The PDK used here is IHP SG13G2 with a modified .lib file: the timing, capacitance and power values were changed, while the .lef, .gds and wire RC files are unchanged. All results below are for the modified .lib, and differ from what the original PDK gives.

`config.mk`:
```
export PLATFORM = ihp-sg13g2
export DESIGN_NAME = conv_frame_sched
export DESIGN_NICKNAME = d
export VERILOG_FILES = /design/src/rtl/conv_pkg.sv /design/src/rtl/conv_tap_delay.sv /design/src/rtl/conv_frame_sched.sv
export SDC_FILE = /design/constraint.sdc
export NUM_CORES = 1
export LEC_CHECK = 0
export CAP_MARGIN = 30
export CORE_UTILIZATION = 68
export DETAILED_ROUTE_END_ITERATION = 6
export DONT_BUFFER_PORTS = 1
export HOLD_SLACK_MARGIN = 0.02
export LIB_FILES = /design/modified/sg13g2_stdcell_typ_1p20V_25C.lib
export PLACE_DENSITY = 0.95
export RECOVER_POWER = 25
export SYNTH_ARGS = -nofsm -noshare
export SYNTH_HDL_FRONTEND = slang
export SYNTH_SLANG_ARGS = --single-unit
```
`constraint.sdc`:
```
create_clock -name clk -period 4.5 [get_ports clk]
set_input_delay 0.225 -clock clk [delete_from_list [all_inputs] [get_ports clk]]
set_output_delay 0.225 -clock clk [all_outputs]
set_load 0.02 [all_outputs]
```
`src/rtl/conv_pkg.sv`:
```
// conv_pkg: shared FSM states, 3x3 tap geometry and filter codes for the
// convolution frame sequencer.
package conv_pkg;
    localparam int TAPS = 9;
    typedef enum logic [2:0] {IDLE, FETCH, DRAIN, WRITE, DONE} state_t;
    typedef struct packed {
        logic       valid;
        logic       clr;
        logic [3:0] tap;
        logic       zero;
    } tap_t;
    // dx = k%3-1, dy = k/3-1 for tap k
    localparam logic signed [1:0] TAP_DX [TAPS] = '{2'sb11, 2'sb00, 2'sb01,
                                                    2'sb11, 2'sb00, 2'sb01,
                                                    2'sb11, 2'sb00, 2'sb01};
    localparam logic signed [1:0] TAP_DY [TAPS] = '{2'sb11, 2'sb11, 2'sb11,
                                                    2'sb00, 2'sb00, 2'sb00,
                                                    2'sb01, 2'sb01, 2'sb01};
    localparam logic [2:0] FILT_IDENT   = 3'b000;
    localparam logic [2:0] FILT_BLUR    = 3'b001;
    localparam logic [2:0] FILT_SHARPEN = 3'b010;
    localparam logic [2:0] FILT_EDGE    = 3'b011;
    localparam logic [2:0] FILT_EMBOSS  = 3'b100;
endpackage

```
`src/rtl/conv_tap_delay.sv`:
```
// conv_tap_delay: DEPTH-stage shift register aligning the tap stream with
// source memory read data.
module conv_tap_delay
    import conv_pkg::*;
#(
    parameter int DEPTH = 2
) (
    input  logic clk,
    input  logic rst,
    input  tap_t d,
    output tap_t q
);
    tap_t sr [DEPTH];

    always_ff @(posedge clk or negedge rst) begin
        if (!rst) begin
            for (int i = 0; i < DEPTH; i++) sr[i] <= '0;
        end else begin
            sr[0] <= d;
            for (int i = 1; i < DEPTH; i++) sr[i] <= sr[i-1];
        end
    end

    assign q = sr[DEPTH-1];
endmodule

```
`src/rtl/conv_frame_sched.sv`:
```
// conv_frame_sched: raster-order 3x3 tap sequencer with accumulator control and
// handshaked result writes. CONV_ZERO_PAD_EN selects zero padding over edge clamping.
module conv_frame_sched
    import conv_pkg::*;
#(
    parameter int IMG_W   = 64,
    parameter int IMG_H   = 48,
    parameter int ADDR_W  = 12,
    parameter int MEM_LAT = 2
) (
    input  logic              clk,
    input  logic              rst,
    input  logic              ld,
    input  logic [2:0]        filter,
    output logic              rd_en,
    output logic [ADDR_W-1:0] rd_addr,
    output logic              acc_en,
    output logic              acc_clr,
    output logic [3:0]        acc_tap,
    output logic              tap_zero,
    output logic [2:0]        filter_sel,
    output logic              wr_en,
    output logic [ADDR_W-1:0] wr_addr,
    input  logic              wr_ready,
    output logic              busy,
    output logic              complete
);
    localparam int AW = ADDR_W + 2;
    localparam logic signed [AW-1:0] W_S = AW'(IMG_W);
    localparam logic signed [AW-1:0] H_S = AW'(IMG_H);

    state_t state, state_nx;
    logic [3:0] k;
    logic [7:0] cnt;
    logic [ADDR_W-1:0] x, y;
    logic signed [AW-1:0] tx, ty, cx, cy, lin;
    logic oob, fetch, accept, last_k, last_d, last_px, last_col, fire;
    tap_t tap_in, tap_out;

    assign fetch    = state == FETCH;
    assign accept   = ld && (state == IDLE || state == DONE);
    assign last_k   = k == 4'(TAPS - 1);
    assign last_d   = cnt == 8'(MEM_LAT - 1);
    assign last_col = x == ADDR_W'(IMG_W - 1);
    assign last_px  = last_col && y == ADDR_W'(IMG_H - 1);
    assign fire     = state == WRITE && wr_ready;

    // signed tap coordinates so off-image taps are seen before truncation
    assign tx = $signed({2'b00, x}) + AW'(TAP_DX[k]);
    assign ty = $signed({2'b00, y}) + AW'(TAP_DY[k]);
`ifdef CONV_ZERO_PAD_EN
    assign cx  = tx;
    assign cy  = ty;
    assign oob = tx[AW-1] || tx >= W_S || ty[AW-1] || ty >= H_S;
`else
    assign cx  = tx[AW-1] ? '0 : tx >= W_S ? W_S - 1 : tx;
    assign cy  = ty[AW-1] ? '0 : ty >= H_S ? H_S - 1 : ty;
    assign oob = 1'b0;
`endif
    assign lin     = cy * W_S + cx;
    assign rd_en   = fetch && !oob;
    assign rd_addr = rd_en ? lin[ADDR_W-1:0] : '0;

    assign wr_en   = state == WRITE;
    assign wr_addr = wr_en ? ADDR_W'(int'(y) * IMG_W + int'(x)) : '0;
    assign busy    = state == FETCH || state == DRAIN || state == WRITE;

    assign tap_in = '{valid: fetch, clr: fetch && k == 4'd0, tap: k, zero: fetch && oob};

    conv_tap_delay #(.DEPTH(MEM_LAT)) u_delay (
        .clk (clk),
        .rst (rst),
        .d   (tap_in),
        .q   (tap_out)
    );

    assign acc_en   = tap_out.valid;
    assign acc_clr  = tap_out.clr;
    assign acc_tap  = tap_out.tap;
    assign tap_zero = tap_out.zero;

    always_comb begin
        state_nx = state;
        case (state)
            IDLE, DONE: state_nx = ld ? FETCH : state;
            FETCH:      state_nx = last_k ? DRAIN : FETCH;
            DRAIN:      state_nx = last_d ? WRITE : DRAIN;
            WRITE:      state_nx = !wr_ready ? WRITE : last_px ? DONE : FETCH;
            default:    state_nx = IDLE;
        endcase
    end

    always_ff @(posedge clk or negedge rst) begin
        if (!rst) begin
            state      <= IDLE;
            k          <= '0;
            cnt        <= '0;
            x          <= '0;
            y          <= '0;
            filter_sel <= '0;
            complete   <= 1'b0;
        end else begin
            state <= state_nx;
            k     <= fetch && !last_k ? k + 4'd1 : 4'd0;
            cnt   <= state == DRAIN && !last_d ? cnt + 8'd1 : 8'd0;
            if (accept) begin
                filter_sel <= filter;
                x          <= '0;
                y          <= '0;
                complete   <= 1'b0;
            end else if (fire) begin
                x        <= last_col ? '0 : x + 1'b1;
                y        <= last_col ? y + 1'b1 : y;
                complete <= last_px;
            end
        end
    end
endmodule

```
`ihp-sg13g2_excerpts/config.mk`:
```
# Some lines of ihp-sg13g2/config.mk
# A value set with ?= is a default, which the design's own settings replace.
export DONT_USE_CELLS += \
sg13g2_lgcp_1 \
sg13g2_sighold \
sg13g2_slgcp_1 \
sg13g2_dfrbp_2
export IO_PLACER_V ?= Metal2
export IO_PLACER_H ?= Metal3
export CORE_MARGIN ?= 17.5
export PLACE_DENSITY ?= 0.65
export MIN_ROUTING_LAYER    ?= Metal2
export MAX_ROUTING_LAYER    ?= Metal5
```
`ihp-sg13g2_excerpts/tech.lef`:
```
# Some lines of ihp-sg13g2/lef/sg13g2_tech.lef
LAYER Metal2
  TYPE ROUTING ;
  DIRECTION VERTICAL ;
  PITCH 0.48 ;
  WIDTH 0.20 ;
END Metal2
LAYER Metal3
  TYPE ROUTING ;
  DIRECTION HORIZONTAL ;
  PITCH 0.42 ;
  WIDTH 0.20 ;
END Metal3
LAYER Metal4
  TYPE ROUTING ;
  DIRECTION VERTICAL ;
  PITCH 0.48 ;
  WIDTH 0.20 ;
END Metal4
LAYER Metal5
  TYPE ROUTING ;
  DIRECTION HORIZONTAL ;
  PITCH 0.42 ;
  WIDTH 0.20 ;
END Metal5
# Some lines of ihp-sg13g2/lef/sg13g2_stdcell.lef
SITE CoreSite
  CLASS CORE ;
  SIZE 0.48 BY 3.78 ;
END CoreSite
```
`ihp-sg13g2_excerpts/setRC.tcl`:
```
# Some lines of ihp-sg13g2/setRC.tcl
# kohm/um and pF/um, for estimates until the routed wires are extracted.
set_layer_rc -layer Metal2 -resistance 2.53519E-03 -capacitance 1.69121E-04
set_layer_rc -layer Metal3 -resistance 1.54329E-03 -capacitance 1.82832E-04
set_layer_rc -layer Metal4 -resistance 6.31424E-04 -capacitance 1.66454E-04
set_layer_rc -layer Metal5 -resistance 6.84051E-04 -capacitance 8.57431E-05
set_wire_rc -signal -resistance 2.07259E-03 -capacitance 1.73072E-04
set_wire_rc -clock -resistance 2.48603E-03 -capacitance 1.44812E-04
```
`ihp-sg13g2_excerpts/modified/cells.lib`:
```
/* Modified .lib (not the original IHP SG13G2 values) */
/* Excerpt of the modified library that the flow read. Cells: for some kinds of gate, the type with
   the most total area after synthesis of the first run. Some cells of the worst setup path after
   layout of the first run are included. Delay tables are given for some arcs of that path, cut to
   the rows and columns near its slews and loads. Where several tables fit an arc's edges, the
   slowest sets its delay; tables that set no delay on this path are left out. The other tables are
   samples, cut to their first index points. Everything else is left out. */
/* /design/modified/sg13g2_stdcell_typ_1p20V_25C.lib (modified) */
library (sg13g2_stdcell_typ_1p20V_25C) {
  delay_model : table_lookup;
  capacitive_load_unit (1,pf);
  leakage_power_unit : "1pW";
  time_unit : "1ns";
  voltage_unit : "1V";
  nom_voltage : 1.2;
  power_lut_template (POWER_7x7ds1) {
    variable_1 : input_transition_time;
    variable_2 : total_output_net_capacitance;
  }
  lu_table_template (TIMING_DELAY_7x7ds1) {
    variable_1 : input_net_transition;
    variable_2 : total_output_net_capacitance;
  }
  power_lut_template (passive_POWER_7x1ds1) {
    variable_1 : input_transition_time;
  }
  cell (sg13g2_a21oi_1) {
    area : 9.072;
    cell_leakage_power : 78.9891;
    pin (Y) {
      direction : "output";
      function : "!((A1*A2)+B1)";
    }
    pin (A1) {
      direction : "input";
      capacitance : 0.00289336;
      rise_capacitance : 0.00286648;
      fall_capacitance : 0.00292024;
    }
    pin (A2) {
      direction : "input";
      capacitance : 0.00292751;
      rise_capacitance : 0.00297199;
      fall_capacitance : 0.00288303;
    }
    pin (B1) {
      direction : "input";
      capacitance : 0.00276316;
      rise_capacitance : 0.00283085;
      fall_capacitance : 0.00269548;
    }
  }
  cell (sg13g2_a221oi_1) {
    area : 14.5152;
    pin (Y) {
      direction : "output";
      function : "!((A1*A2)+(B1*B2)+C1)";
      timing () {
        related_pin : "A1";
        timing_sense : negative_unate;
        timing_type : combinational;
        when : "(A2 * B1 * !B2 * !C1)";
        cell_rise (TIMING_DELAY_7x7ds1) {
          index_1 ("0.0966, 0.174");
          index_2 ("0.001, 0.0234, 0.039");
          values ( \
            "0.174327, 0.435762, 0.61367", \
            "0.199706, 0.465371, 0.643657" \
          );
        }
      }
    }
    pin (A1) {
      direction : "input";
      capacitance : 0.00284789;
      rise_capacitance : 0.0028236;
      fall_capacitance : 0.00287218;
    }
    pin (A2) {
      direction : "input";
      capacitance : 0.00288237;
      rise_capacitance : 0.00292873;
      fall_capacitance : 0.00283602;
    }
    pin (B1) {
      direction : "input";
      capacitance : 0.00280755;
      rise_capacitance : 0.00279956;
      fall_capacitance : 0.00281554;
    }
    pin (B2) {
      direction : "input";
      capacitance : 0.00289977;
      rise_capacitance : 0.00296184;
      fall_capacitance : 0.0028377;
    }
    pin (C1) {
      direction : "input";
      capacitance : 0.00274166;
      rise_capacitance : 0.00281604;
      fall_capacitance : 0.00266729;
    }
  }
  cell (sg13g2_and2_1) {
    area : 9.072;
    cell_leakage_power : 85.3182;
    pin (X) {
      direction : "output";
      function : "(A*B)";
      timing () {
        related_pin : "A";
        timing_sense : positive_unate;
        timing_type : combinational;
        cell_rise (TIMING_DELAY_7x7ds1) {
          index_1 ("0.0186, 0.0966");
          index_2 ("0.001, 0.0234");
          values ( \
            "0.0563529, 0.11482", \
            "0.0837141, 0.143008" \
          );
        }
      }
    }
    pin (A) {
      direction : "input";
      capacitance : 0.00244086;
      rise_capacitance : 0.0024426;
      fall_capacitance : 0.00243911;
    }
    pin (B) {
      direction : "input";
      capacitance : 0.00243468;
      rise_capacitance : 0.00248592;
      fall_capacitance : 0.00238343;
    }
  }
  cell (sg13g2_buf_1) {
    area : 7.2576;
    cell_leakage_power : 101.492;
    pin (X) {
      direction : "output";
      function : "A";
      timing () {
        related_pin : "A";
        timing_sense : positive_unate;
        timing_type : combinational;
        cell_rise (TIMING_DELAY_7x7ds1) {
          index_1 ("0.0186, 0.0966");
          index_2 ("0.001, 0.0234");
          values ( \
            "0.0412517, 0.0957114", \
            "0.0688687, 0.123859" \
          );
        }
      }
    }
    pin (A) {
      direction : "input";
      capacitance : 0.00251236;
      rise_capacitance : 0.00254493;
      fall_capacitance : 0.0024798;
    }
  }
  cell (sg13g2_dfrbpq_1) {
    area : 48.9888;
    cell_leakage_power : 224.627;
    pin (Q) {
      direction : "output";
      function : "IQ";
      timing () {
        related_pin : "CLK";
        timing_sense : non_unate;
        timing_type : rising_edge;
        cell_rise (TIMING_DELAY_7x7ds1) {
          index_1 ("0.0186, 0.0966");
          index_2 ("0.039, 0.0648");
          values ( \
            "0.230439, 0.292966", \
            "0.263727, 0.325942" \
          );
        }
      }
    }
    pin (CLK) {
      direction : "input";
      capacitance : 0.00229883;
      rise_capacitance : 0.00246456;
      fall_capacitance : 0.00210549;
      internal_power () {
        rise_power (passive_POWER_7x1ds1) {
          index_1 ("0.0186, 0.0966, 0.174");
          values ( \
            "0.0162388, 0.0156709, 0.0157097" \
          );
        }
      }
    }
    pin (D) {
      direction : "input";
      capacitance : 0.00117828;
      rise_capacitance : 0.00116991;
      fall_capacitance : 0.00118667;
    }
    pin (RESET_B) {
      direction : "input";
      capacitance : 0.00422193;
      rise_capacitance : 0.00423017;
      fall_capacitance : 0.00421506;
    }
    ff (IQ,IQN) {
      clear : "RESET_B'";
      clocked_on : "CLK";
      next_state : "D";
    }
  }
  cell (sg13g2_inv_1) {
    area : 5.4432;
    cell_leakage_power : 34.6518;
    pin (Y) {
      direction : "output";
      function : "!(A)";
      timing () {
        related_pin : "A";
        timing_sense : negative_unate;
        timing_type : combinational;
        cell_rise (TIMING_DELAY_7x7ds1) {
          index_1 ("0.0186, 0.0966, 0.174");
          index_2 ("0.001, 0.0234");
          values ( \
            "0.0271454, 0.112064", \
            "0.0525801, 0.16814", \
            "0.0652863, 0.21256" \
          );
        }
      }
    }
    pin (A) {
      direction : "input";
      capacitance : 0.00252336;
      rise_capacitance : 0.0025689;
      fall_capacitance : 0.00247782;
    }
  }
  cell (sg13g2_mux2_1) {
    area : 18.144;
    cell_leakage_power : 108.389;
    pin (X) {
      direction : "output";
      function : "(!S*A0)+(S*A1)";
      timing () {
        related_pin : "A0";
        timing_sense : positive_unate;
        timing_type : combinational;
        cell_rise (TIMING_DELAY_7x7ds1) {
          index_1 ("0.0186, 0.0966");
          index_2 ("0.001, 0.0234");
          values ( \
            "0.074652, 0.141382", \
            "0.108209, 0.175254" \
          );
        }
      }
    }
    pin (A0) {
      direction : "input";
      capacitance : 0.00225225;
      rise_capacitance : 0.00228664;
      fall_capacitance : 0.00221784;
    }
    pin (A1) {
      direction : "input";
      capacitance : 0.00233653;
      rise_capacitance : 0.00237079;
      fall_capacitance : 0.00230228;
    }
    pin (S) {
      direction : "input";
      capacitance : 0.00409075;
      rise_capacitance : 0.00412824;
      fall_capacitance : 0.00405326;
    }
  }
  cell (sg13g2_nand2_1) {
    area : 7.2576;
    cell_leakage_power : 66.6214;
    pin (Y) {
      direction : "output";
      function : "!(A*B)";
    }
    pin (A) {
      direction : "input";
      capacitance : 0.00279935;
      rise_capacitance : 0.00283981;
      fall_capacitance : 0.00275889;
    }
    pin (B) {
      direction : "input";
      capacitance : 0.00288878;
      rise_capacitance : 0.00300315;
      fall_capacitance : 0.00277439;
    }
  }
  cell (sg13g2_nand2_2) {
    area : 10.8864;
    pin (Y) {
      direction : "output";
      function : "!(A*B)";
      timing () {
        related_pin : "A";
        timing_sense : negative_unate;
        timing_type : combinational;
        cell_fall (TIMING_DELAY_7x7ds1) {
          index_1 ("0.0966, 0.174, 0.3294");
          index_2 ("0.001, 0.0468");
          values ( \
            "0.0569371, 0.198765", \
            "0.0707375, 0.240836", \
            "0.0893125, 0.307028" \
          );
        }
      }
    }
    pin (A) {
      direction : "input";
      capacitance : 0.00542387;
      rise_capacitance : 0.00551369;
      fall_capacitance : 0.00533406;
    }
    pin (B) {
      direction : "input";
      capacitance : 0.00554174;
      rise_capacitance : 0.00577374;
      fall_capacitance : 0.00530973;
    }
  }
  cell (sg13g2_nor2_1) {
    area : 7.2576;
    cell_leakage_power : 52.2418;
    pin (Y) {
      direction : "output";
      function : "!(A+B)";
      internal_power () {
        related_pin : "B";
        rise_power (POWER_7x7ds1) {
          index_1 ("0.0186, 0.0966");
          index_2 ("0.001, 0.0234, 0.039");
          values ( \
            "0.00214703, 0.00254861, 0.00255102", \
            "0.00206685, 0.00230515, 0.00233929" \
          );
        }
      }
    }
    pin (A) {
      direction : "input";
      capacitance : 0.00343597;
      rise_capacitance : 0.00340376;
      fall_capacitance : 0.00346817;
    }
    pin (B) {
      direction : "input";
      capacitance : 0.00329854;
      rise_capacitance : 0.00338183;
      fall_capacitance : 0.00321523;
    }
  }
  cell (sg13g2_nor4_2) {
    area : 21.7728;
    pin (Y) {
      direction : "output";
      function : "!(A+B+C+D)";
      timing () {
        related_pin : "A";
        timing_sense : negative_unate;
        timing_type : combinational;
        cell_rise (TIMING_DELAY_7x7ds1) {
          index_1 ("0.0966, 0.174");
          index_2 ("0.001, 0.0468");
          values ( \
            "0.121627, 0.366787", \
            "0.136449, 0.384172" \
          );
        }
      }
    }
    pin (A) {
      direction : "input";
      capacitance : 0.00650753;
      rise_capacitance : 0.00643236;
      fall_capacitance : 0.0065827;
    }
    pin (B) {
      direction : "input";
      capacitance : 0.00646039;
      rise_capacitance : 0.00644079;
      fall_capacitance : 0.00647998;
    }
    pin (C) {
      direction : "input";
      capacitance : 0.00640943;
      rise_capacitance : 0.00644117;
      fall_capacitance : 0.00637769;
    }
    pin (D) {
      direction : "input";
      capacitance : 0.00625339;
      rise_capacitance : 0.00646211;
      fall_capacitance : 0.00604466;
    }
  }
  cell (sg13g2_o21ai_1) {
    area : 9.072;
    cell_leakage_power : 106.378;
    pin (Y) {
      direction : "output";
      function : "!((A1+A2)*B1)";
      timing () {
        related_pin : "A1";
        timing_sense : negative_unate;
        timing_type : combinational;
        cell_rise (TIMING_DELAY_7x7ds1) {
          index_1 ("0.0186, 0.0966, 0.174");
          index_2 ("0.001, 0.0234, 0.039");
          values ( \
            "0.0634994, 0.212446, 0.314435", \
            "0.0905809, 0.24323, 0.345488", \
            "0.10819, 0.269577, 0.372209" \
          );
        }
      }
    }
    pin (A1) {
      direction : "input";
      capacitance : 0.00367499;
      rise_capacitance : 0.00377596;
      fall_capacitance : 0.00357402;
    }
    pin (A2) {
      direction : "input";
      capacitance : 0.00364125;
      rise_capacitance : 0.00384502;
      fall_capacitance : 0.00343749;
    }
    pin (B1) {
      direction : "input";
      capacitance : 0.0034985;
      rise_capacitance : 0.00359659;
      fall_capacitance : 0.00340041;
    }
  }
  cell (sg13g2_or3_1) {
    area : 12.7008;
    cell_leakage_power : 71.9346;
    pin (X) {
      direction : "output";
      function : "(A+B+C)";
    }
    pin (A) {
      direction : "input";
      capacitance : 0.00249046;
      rise_capacitance : 0.00250062;
      fall_capacitance : 0.00248031;
    }
    pin (B) {
      direction : "input";
      capacitance : 0.00242652;
      rise_capacitance : 0.0024618;
      fall_capacitance : 0.00239124;
    }
    pin (C) {
      direction : "input";
      capacitance : 0.00230696;
      rise_capacitance : 0.00239941;
      fall_capacitance : 0.00221451;
    }
  }
  cell (sg13g2_or4_1) {
    area : 14.5152;
    pin (X) {
      direction : "output";
      function : "(A+B+C+D)";
      timing () {
        related_pin : "A";
        timing_sense : positive_unate;
        timing_type : combinational;
        cell_fall (TIMING_DELAY_7x7ds1) {
          index_1 ("0.0966, 0.174, 0.3294");
          index_2 ("0.001, 0.0234, 0.039");
          values ( \
            "0.335766, 0.47314, 0.539156", \
            "0.36561, 0.503974, 0.569434", \
            "0.41013, 0.551896, 0.618496" \
          );
        }
      }
    }
    pin (A) {
      direction : "input";
      capacitance : 0.00248434;
      rise_capacitance : 0.00249698;
      fall_capacitance : 0.00247169;
    }
    pin (B) {
      direction : "input";
      capacitance : 0.00239726;
      rise_capacitance : 0.00243096;
      fall_capacitance : 0.00236358;
    }
    pin (C) {
      direction : "input";
      capacitance : 0.00236581;
      rise_capacitance : 0.00241476;
      fall_capacitance : 0.00231688;
    }
    pin (D) {
      direction : "input";
      capacitance : 0.002287;
      rise_capacitance : 0.00238711;
      fall_capacitance : 0.00218689;
    }
  }
  cell (sg13g2_tielo) {
    area : 7.2576;
    cell_leakage_power : 48.5923;
    pin (L_LO) {
      direction : "output";
      function : "0";
    }
  }
  cell (sg13g2_xnor2_1) {
    area : 14.5152;
    cell_leakage_power : 83.7498;
    pin (Y) {
      direction : "output";
      function : "!(A^B)";
      timing () {
        related_pin : "A";
        timing_sense : non_unate;
        timing_type : combinational;
        cell_rise (TIMING_DELAY_7x7ds1) {
          index_1 ("0.0186, 0.0966, 0.174");
          index_2 ("0.001, 0.0234, 0.039");
          values ( \
            "0.0522203, 0.178958, 0.265293", \
            "0.0786603, 0.20984, 0.296524", \
            "0.0950853, 0.236512, 0.323945" \
          );
        }
      }
      internal_power () {
        related_pin : "B";
        rise_power (POWER_7x7ds1) {
          index_1 ("0.0186, 0.0966");
          index_2 ("0.001, 0.0234, 0.039");
          values ( \
            "0.0081933, 0.00815925, 0.00797336", \
            "0.00784599, 0.00800837, 0.00796891" \
          );
        }
      }
    }
    pin (A) {
      direction : "input";
      capacitance : 0.00449743;
      rise_capacitance : 0.00452398;
      fall_capacitance : 0.00447088;
    }
    pin (B) {
      direction : "input";
      capacitance : 0.00407065;
      rise_capacitance : 0.00408769;
      fall_capacitance : 0.00405361;
    }
  }
}
```
Results with the modified .lib:
Word-level counts from Yosys, hierarchy flattened. Memory sizes are Yosys's and may differ from the RTL's. Index checks and enable logic that the tools add are counted.

Register bits after elaboration: 55. Latch bits: 0. RAM bits: 0. ROM bits: 64. Output and inout port bits: 38. Logic and storage cells: 79. Memories: 2.

Memories: (no name shown) (depth 16, width 2, rd ports 1, clocked after memory_dff 0, wr ports 0, RTL line conv_frame_sched.sv:50) `assign ty = $signed({2'b00, y}) + AW'(TAP_DY[k]);`; (no name shown) (depth 16, width 2, rd ports 1, clocked after memory_dff 0, wr ports 0, RTL line conv_frame_sched.sv:49) `assign tx = $signed({2'b00, x}) + AW'(TAP_DX[k]);`.

Add/sub/neg operators: 8. $mul: 0. Divide/modulo/power cells: 0. $lt $le $gt $ge: 3. Equal/unequal tests: 9. Shifts and indexed selects: 0. Muxes and demuxes: 26. Bitwise operators: 1. Reductions and logical operators: 17.

Operators by type and width (count): 12-bit two-way mux (10); 13-bit by 2-bit adder with 14-bit output (2); 12-bit by 1-bit adder with 12-bit output (second input constant) (2); 12-bit adder (2); 12-bit by 6-bit == test with 1-bit output (second input constant) (2); 14-bit by 7-bit greater-or-equal comparator with 1-bit output (second input constant) (1); 14-bit by 8-bit greater-or-equal comparator with 1-bit output (second input constant) (1); 6-bit two-way mux (2); 3-bit one-hot mux with 4 select lines (1); 2-bit two-way mux (5); 3-bit two-way mux (3); 8-bit by 1-bit adder with 8-bit output (second input constant) (1); 8-bit by 1-bit == test with 1-bit output (second input constant) (1); 8-bit two-way mux (1); 3-bit by 2-bit == test with 1-bit output (second input constant) (2); 1-bit logical AND (6); 5-bit greater-or-equal comparator (second input constant) (1); 4-bit NOT with 5-bit output (1); 4-bit by 1-bit adder with 4-bit output (second input constant) (1); 4-bit == test (second input constant) (1); 4-bit zero test (1); 4-bit two-way mux (1); 2-bit nonzero test (2); 3-bit by 1-bit == test with 1-bit output (second input constant) (1); other kinds (8) (13).

Longest topological paths before layout. Gate-level depths: netlist of the first run.

Word-level depth: 10. Mapped depth: 9. Depth with buffers taken out: 6.

By module. Synthesis of the first run repeated with hierarchy kept, for this count alone.

Cells, all modules: 433. Area, all modules: 6613.2 µm².

Modules (own cells, without submodules): conv_frame_sched (times used 1, cells each 412, area each 5876.6 µm²); conv_tap_delay (times used 1, cells each 21, area each 736.6 µm²).

Worst setup path after synthesis of the first run. OpenSTA, ideal clock, no wires.

Path kind: register to output. Start: reg y[5]. End: out rd_addr[10]. Data arrival time: 1.603 ns. Setup slack: 2.672 ns. Stages on the path, launching flop included: 8. Buffers on the path: 1. Cell sequence: dfrbpq_1 -> buf_16 -> nand3_1 -> or4_1 -> a221oi_1 -> a22oi_1 -> or3_1 -> nor4_2.

Cells in the longest elaborated chain, start to end: 6.

RTL lines: start, declared (RTL line conv_frame_sched.sv:35) `logic [ADDR_W-1:0] x, y;`; start signal, assigned (RTL line conv_frame_sched.sv:113) `y <= last_col ? y + 1'b1 : y;`; 13-bit by 2-bit adder with 14-bit output (*) (RTL line conv_frame_sched.sv:50); 14-bit by 7-bit greater-or-equal comparator with 1-bit output (RTL line conv_frame_sched.sv:57) `assign cy = ty[AW-1] ? '0 : ty >= H_S ? H_S - 1 : ty;`; 6-bit two-way mux (RTL line conv_frame_sched.sv:57); 6-bit two-way mux (*) (RTL line conv_frame_sched.sv:57); 12-bit adder (*) (RTL line conv_frame_sched.sv:60) `assign lin = cy * W_S + cx;`; 12-bit two-way mux (*) (RTL line conv_frame_sched.sv:62) `assign rd_addr = rd_en ? lin[ADDR_W-1:0] : '0;`; end, declared (RTL line conv_frame_sched.sv:16) `output logic [ADDR_W-1:0] rd_addr,`.

Mark *: on every way between the ends. The rest lies on a longest branch, timed or not.

Worst setup path after layout of the first run.
Start: reg y[2]. End: out rd_addr[7].

Same word-level chain as after synthesis.

Cells and area after synthesis of the first run, for the excerpt's cell types.
Cells by type: dfrbpq_1 (count 55, area of all instances 2694.4 µm²); xnor2_1 (count 41, area of all instances 595.1 µm²); nor2_1 (count 55, area of all instances 399.2 µm²); buf_1 (count 38, area of all instances 275.8 µm²); a21oi_1 (count 28, area of all instances 254.0 µm²); nand2_1 (count 32, area of all instances 232.2 µm²); mux2_1 (count 10, area of all instances 181.4 µm²); and2_1 (count 18, area of all instances 163.3 µm²); o21ai_1 (count 13, area of all instances 117.9 µm²); inv_1 (count 21, area of all instances 114.3 µm²); a221oi_1 (count 7, area of all instances 101.6 µm²); or3_1 (count 8, area of all instances 101.6 µm²); nor4_2 (count 4, area of all instances 87.1 µm²); or4_1 (count 6, area of all instances 87.1 µm²); nand2_2 (count 2, area of all instances 21.8 µm²); tielo (count 1, area of all instances 7.3 µm²); types not in the excerpt (17) (count 115, area of all instances 1300.7 µm²); all cells (count 454, area of all instances 6734.8 µm²).

Slew, load and delay along the final worst setup path of the first run. Loads are pin plus wire capacitance. Wire resistance can move a delay away from a plain table lookup.

Path kind: register to output. Launch clock arrival: 0.1866 ns.

Arc by arc: dfrbpq_1 (arc CLK->Q, edge in and out rise->rise, input wire delay 0.0000 ns, input transition 0.0388 ns, fanout 8, output load 0.0393 pF, arc delay 0.2394 ns, arrival at the output 0.4260 ns); nand2_2 (arc A->Y, edge in and out rise->fall, input wire delay 0.0006 ns, input transition 0.1429 ns, fanout 8, output load 0.0383 pF, arc delay 0.1942 ns, arrival at the output 0.6207 ns); or4_1 (arc A->X, edge in and out fall->fall, input wire delay 0.0004 ns, input transition 0.1691 ns, fanout 3, output load 0.0163 pF, arc delay 0.4581 ns, arrival at the output 1.0792 ns); a221oi_1 (arc A1->Y, edge in and out fall->rise, input wire delay 0.0003 ns, input transition 0.1369 ns, fanout 1, output load 0.0042 pF, arc delay 0.2257 ns, arrival at the output 1.3052 ns); a22oi_1 (arc A2->Y, edge in and out rise->fall, input wire delay 0.0000 ns, input transition 0.1652 ns, fanout 2, output load 0.0137 pF, arc delay 0.2071 ns, arrival at the output 1.5123 ns); nor4_2 (arc A->Y, edge in and out fall->rise, input wire delay 0.0003 ns, input transition 0.1467 ns, fanout 5, output load 0.0199 pF, arc delay 0.2328 ns, arrival at the output 1.7453 ns); a21oi_1 (arc A1->Y, edge in and out rise->fall, input wire delay 0.0003 ns, input transition 0.1962 ns, fanout 1, output load 0.0243 pF, arc delay 0.2909 ns, arrival at the output 2.0364 ns).

Data arrival time: 2.0370 ns. Required time: 4.2750 ns. Setup slack: 2.2380 ns.

Results with the modified .lib:
==> results of run 1 <==
## report_power, final
| group | internal [mW] | switching [mW] |
|---|---|---|
| clock network | 0.0762 | 0.0888 |
| logic | 0.201 | 0.344 |
| registers | 1.14 | 0.0608 |
| total | 1.42 | 0.494 |
## state kept, by name, indices dropped and copies added (netlist names), 3 cells and up
name        flops
y              12
state           3
x              12
k               4
filter_sel      3
cnt             8
u_delay.q       6
u_delay.sr      6
## how the worst min path moves through the flow
stage,to,slack [ns],depth (start not counted)
floorplan,u_delay.q[1]$_DFF_PN0_,0.16,0
global placement,u_delay.q[3]$_DFF_PN0_,0.16,0
detailed placement,u_delay.q[1]$_DFF_PN0_,0.16,0
CTS,filter_sel[0]$_DFFE_PN0P_,0.13,0
global route,filter_sel[0]$_DFFE_PN0P_,0.12,0
finish,filter_sel[0]$_DFFE_PN0P_,0.12,0
## cell usage in the layout (no fill, tap or decap), types with 4 or more instances in the layout
cell type and instances:
or4_1 6, a22oi_1 7, xnor2_1 41, a21o_1 4
o21ai_1 13, nor3_1 24, a221oi_1 7, and2_1 18
mux2_1 10, nand4_1 4, inv_1 21, nor4_1 18
xor2_1 16, nand3_1 12, dfrbpq_1 55, nor2_1 55
nand2b_1 5, or2_1 9, nor4_2 4, buf_1 25
or3_1 8, nand2_1 32, buf_4 9, a21oi_1 28
## layout make-up
class                   count  area [um2]  area share
multi-input cells         333        3516      0.5292
flip-flops and latches     55        2694      0.4055
repair buffers             24       174.2     0.02622
clock buffers              10       137.9     0.02075
inverters                  21       114.3     0.01720
tie cells                   1       7.258    0.001092
## kinds of logic after synthesis
logic type      Yosys count  share of synthesized area
xor+xnor                 57                     0.1228
buf+inv                  65                    0.07678
other cells               1                   0.001078
compound gates           60                    0.09129
flops                    55                     0.4001
simple gates            206                     0.2810
mux                      10                    0.02694
## worst max-delay path: stages (launching register included)
cell      delay, ns
dfrbpq_1       0.24
nand2_2        0.19
or4_1          0.46
a221oi_1       0.23
a22oi_1        0.21
nor4_2         0.23
a21oi_1        0.29
## layer usage
metal	up-vias	wire [um]
Metal1	1549	-
Metal2	1410	6021
Metal3	108	4714
Metal4	0	554
Metal5	-	0
## per-stage QoR
stage	hold WS [ns]	worst slack, ns	instances
global route	0.1176	2.042	444
CTS	0.1259	2.235	444
detailed placement	0.1590	2.457	434
global placement	0.1596	2.565	434
floorplan	0.1585	2.672	454
finish	0.1248	2.238	444
==> impl_metrics.csv, run 1 <==
group,metric,value,unit
status,status,"complete, no violations",
grt,busiest_layer,"Metal2",
grt,grt_util_all_layers,0.08864,
final_layout,drive_gt1_frac,0.03829,
clock_network,htree_levels,3,
synthesis,syn-num-nets,461,
final_layout,area_growth,-1.347,%
final_layout,nFillCells,430,
worst_setup_path,endpoint,"rd_addr[7]",
sta,hold_viol,0,
clock_network,cts_buffers,9,
sta,tightest_slew,0.4627,ns
synthesis,yosysTopAreaCell,"dfrbpq_1",
clock_network,cts.repair.resized,0,
floorplan,start_util,0.7208,
clock_network,clk_latency,0.19,ns
placed_design,place_area,0.006506,mm2
worst_setup_path,path_class,"flop to primary output",
routing,wl_per_cell,25.43,um
routing,vias,3067,
sta,fin_crit,2.262,ns
routing,ant_nets,0,
synthesis,synth.area.top_cells,"dfrbpq_1 40%, xnor2_1 8.8%, nor2_1 5.9%",
synthesis,syn-instance-count,454,
synthesis,synth_seq_cells,55,
floorplan,core-area,0.009344,mm2
sta,relSlewSlack,0.8155,
pwr,p_per_area,288.2,mW/mm2
worst_setup_path,reg2reg_from,"state[2]$_DFFE_PN0P_",
clock_network,cts_tree,"done",
worst_setup_path,cp_max_fo,8,
worst_setup_path,r2r_end,"y[10]$_DFFE_PN0P_",
synthesis,yosysSeqAreaShare,0.4001,
grt,grt_pass1_wl,18660,um
clock_network,cts_buffer_depth,2,
worst_hold_path,hold_path_class,"primary input to asynchronous set/reset pin",
grt,grt.metal2_usage,0.2399,
floorplan,tap_cells,0,
sta,timing.fmax,442.1,MHz
floorplan,ioPinCount,45,
clock_network,hold_buffers,0,
grt,first_global_vias,2980,
final_layout,fin_nets,452,
grt,grt_overflow,0,
sta,final.setup_skew,0.006295,ns
synthesis,syn_area_per_cell,14.83,um2
floorplan,dieArea,0.01810,mm2
sta,period_share,0.5027,
placed_design,hpwl,8729,um
grt,antenna_found_initial,0,
worst_setup_path,arrival,2.04,ns
synthesis,synth_top_area_frac,0.4001,
synthesis,synth_area,0.006735,mm2
routing,drt_iter0_drc,291,
worst_setup_path,worstPathRequired,4.28,ns
sta,drv_fanout,0,
sta,drv_slew,0,
grt,grt_use_metal3,0.1260,
pwr,power,1.915,mW
worst_setup_path,cp-start-kind,"flop",
sta,setup_violations,0,
synthesis,ys.flop_type,"dfrbpq_1",
floorplan,rows,25,
routing,avgViaCountPerCell,6.908,
synthesis,synth_cell_type_count,33,
pwr,cellLeakagePower,149.4,nW
grt,grt_max_degree,56,
pwr,peakVddDrop,2.326,mV
final_layout,antenna_cells,0,
clock_network,cts-root-buf,"buf_4",
clock_network,clk_pin_slew,0.04,ns
worst_setup_path,rr_worst_depth,7,
worst_setup_path,endpoint_kind,"primary output",
sta,rsz0062_at_grt,"no",
placed_design,gp_congestion,0.5494,
clock_network,postCtsSetupBuffers,0,
floorplan,die_x,134.5,um
placed_design,io_buffers,0,
sta,tns,0,ns
routing,dr.pass1.iters,4,
worst_setup_path,crit_start,"y[2]$_DFFE_PN0P_",
routing,route.detailed.drc,0,
floorplan,die_y,134.5,um
final_layout,final_util,0.7111,
run,cap_violations,0,
final_layout,final_area,0.006644,mm2
synthesis,yosys_warnings,1,
clock_network,clock-sinks,55,
routing,finalWirelength,11290,um
worst_setup_path,r2r_slack,2.62,ns
synthesis,yosys-top-cells-count,"55 x dfrbpq_1, 55 x nor2_1, 41 x xnor2_1, 38 x buf_1, 32 x nand2_1",
grt,use_metal4,0.002596,
Power figures use the tool's default switching activity.
==> run 2: changes to the inputs <==
ABC_AREA = 1   (was unset)
CORE_UTILIZATION = 57   (was 68)
PLACE_DENSITY = 0.89   (was 0.95)
clock period = 2 ns   (was 4.5 ns; I/O delays follow)
Results with the modified .lib:
==> impl_metrics.csv, run 2 <==
group,metric,value,unit
worst_setup_path,r2r_slack,-0.08,ns
clock_network,htree_levels,3,
worst_setup_path,reg2reg_from,"x[0]$_DFFE_PN0P_",
sta,setup_slack,-0.1584,ns
worst_setup_path,rr_worst_depth,24,
worst_setup_path,endpoint,"rd_addr[2]",
routing,wl_metal2,6878,um
routing,drt_iter0_drc,406,
sta,final.setup_skew,0.008856,ns
synthesis,syn_area_per_cell,13.54,um2
floorplan,rows,27,
routing,vias,3436,
final_layout,drive_gt1_frac,0.2425,
synthesis,syn-instance-count,466,
sta,hold_viol,1,
grt,antenna_found_initial,0,
worst_hold_path,hold_path_class,"primary input to asynchronous set/reset pin",
routing,avgViaCountPerCell,6.459,
sta,tightest_slew,0.3373,ns
synthesis,yosysSeqAreaShare,0.4270,
floorplan,die_y,140.2,um
worst_setup_path,cp-start-kind,"flop",
routing,dr.pass1.iters,5,
synthesis,syn-num-nets,473,
placed_design,hpwl,8305,um
worst_setup_path,worstPathRequired,1.90,ns
status,violations,"hold timing, setup timing",
sta,rsz0062_at_grt,"yes",
pwr,power,5.148,mW
clock_network,clk_pin_slew,0.05,ns
final_layout,layout.cells.non_filler,532,
clock_network,cts_buffer_depth,2,
placed_design,place_ws,-0.01401,ns
grt,grt_pass1_wl,18060,um
grt,grt_util_all_layers,0.07984,
floorplan,core-area,0.01068,mm2
routing,ant_nets,0,
synthesis,synth_cell_type_count,30,
routing,dr_wl_metal4,1208,um
final_layout,antenna_cells,0,
synthesis,synth_seq_cells,55,
grt,first_global_vias,2909,
synthesis,synth_area,0.006310,mm2
clock_network,cts-root-buf,"buf_4",
placed_design,io_buffers,0,
final_layout,area_growth,14.81,%
synthesis,synth.area.top_cells,"dfrbpq_1 43%, nor2_1 13%, nor3_1 7.9%",
floorplan,ioPinCount,45,
grt,grt_overflow,0,
routing,finalWirelength,12900,um
synthesis,yosys_warnings,1,
clock_network,clk_latency,0.19,ns
worst_setup_path,cp_max_fo,5,
sta,drv_fanout,0,
worst_setup_path,arrival,2.06,ns
routing,wl_metal3,4813,um
synthesis,synth_top_area_frac,0.4270,
worst_setup_path,crit_start,"k[0]$_DFF_PN0_",
worst_setup_path,r2r_end,"y[11]$_DFFE_PN0P_",
final_layout,mostFrequentLayoutCells,"99 x nor2_1, 50 x dfrbpq_1, 43 x buf_1",
floorplan,tap_cells,0,
sta,relSlewSlack,0.8655,
clock_network,clock-sinks,55,
sta,period_share,1.079,
pwr,p_per_area,710.6,mW/mm2
final_layout,final_common_cell,"nor2_1",
sta,setup_violations,14,
synthesis,ys.flop_type,"dfrbpq_1",
sta,drv_slew,0,
run,cap_violations,0,
routing,route.detailed.drc,0,
floorplan,die_x,140.2,um
routing,dr.max_layer_used,"Metal4",
final_layout,reg_top3,"x x12, y x12, cnt x8",
clock_network,cts_buffers,9,
status,status,"complete, but fails checks",
synthesis,synth_most_common_cell,"nor2_1",
final_layout,fin_nets,540,
sta,timing.fmax,463.3,MHz
routing,wl_per_cell,24.25,um
grt,grt_max_degree,46,
worst_setup_path,path_class,"flop to primary output",
floorplan,start_util,0.5909,
synthesis,yosys-top-cells-count,"115 x nor2_1, 55 x dfrbpq_1, 55 x nor3_1, 45 x inv_1, 26 x nand2_1",
worst_setup_path,endpoint_kind,"primary output",
sta,fin_crit,2.158,ns
clock_network,cts_tree,"done",
floorplan,dieArea,0.01966,mm2
pwr,peakVddDrop,9.001,mV
placed_design,gp_congestion,0.4720,
placed_design,dp_cells,475,
pwr,cellLeakagePower,202.7,nW
synthesis,yosysTopAreaCell,"dfrbpq_1",
sta,holdWs,-0.004052,ns
## run 2: worst min-delay path by stage
stage                     slack [ns]                        end                      from
final                         -0.004           x[0]$_DFFE_PN0P_                       rst
after global routing           0.005           x[0]$_DFFE_PN0P_                       rst
after CTS                       0.02  filter_sel[2]$_DFFE_PN0P_                 filter[2]
after detailed placement        0.16     u_delay.q[2]$_DFF_PN0_   u_delay.sr[9]$_DFF_PN0_
after global placement          0.16     u_delay.q[6]$_DFF_PN0_  u_delay.sr[13]$_DFF_PN0_
after floorplan                 0.16     u_delay.q[1]$_DFF_PN0_   u_delay.sr[8]$_DFF_PN0_
## run 2: stage by stage
stage | TNS (ns) | util | instance area, um2
floorplan | 0 | - | 6310
global placement | 0 | 0.5980 | 6387
detailed placement | -0.01401 | 0.5980 | 6387
CTS | 0 | 0.6323 | 6753
global route | -3.486 | 0.6784 | 7245
finish | -1.165 | 0.6784 | 7245
## run 2: cell families after synthesis
logic type      share of synthesized area
compound gates                    0.04342
xor+xnor                          0.08051
flops                              0.4270
other cells                      0.001150
mux                              0.008626
simple gates                       0.3654
buf+inv                           0.07389
## run 2: worst max-delay path, cell delays in order (launching register included)
cell and delay, ns:
dfrbpq_2 0.17, buf_2 0.08, buf_8 0.06, inv_2 0.04, a21oi_2 0.10, nor2_2 0.07
nand2_2 0.08, xnor2_1 0.13, a21oi_2 0.14, a21oi_2 0.12, buf_2 0.09, nand4_1 0.12
a21oi_1 0.13, nor2_1 0.06, nand2_2 0.04, nor2b_2 0.16, nor2_1 0.08, nor2_1 0.08
buf_2 0.10
## run 2: power by group
| part | switching [mW] | internal, mW |
|---|---|---|
| Sequential | 0.115 | 2.58 |
| Clock | 0.212 | 0.172 |
| Combinational | 1.27 | 0.805 |
## run 2: repair_timing
action | 4_1_cts | 5_1_grt
pin swaps | 6 | 29
setup buffers | 10 | 30
hold endpoints to repair | 12 | 5
hold buffers | 2 | 4
resized for setup | 27 | 44
setup endpoints to repair | 12 | 16
## run 2: layout make-up
class	count	area, um2
fill	472	3435
multi-input combinational	338	3387
sequential	55	2703
timing repair buffer	73	658.6
inverter	55	350.2
clock buffer	10	137.9
tie	1	7.258
## run 2: per-layer routing
metal,up-vias,global-route usage
Metal3,196,0.1041
Metal1,1655,-
Metal4,0,0.002377
Metal2,1585,0.2289
Metal5,-,0
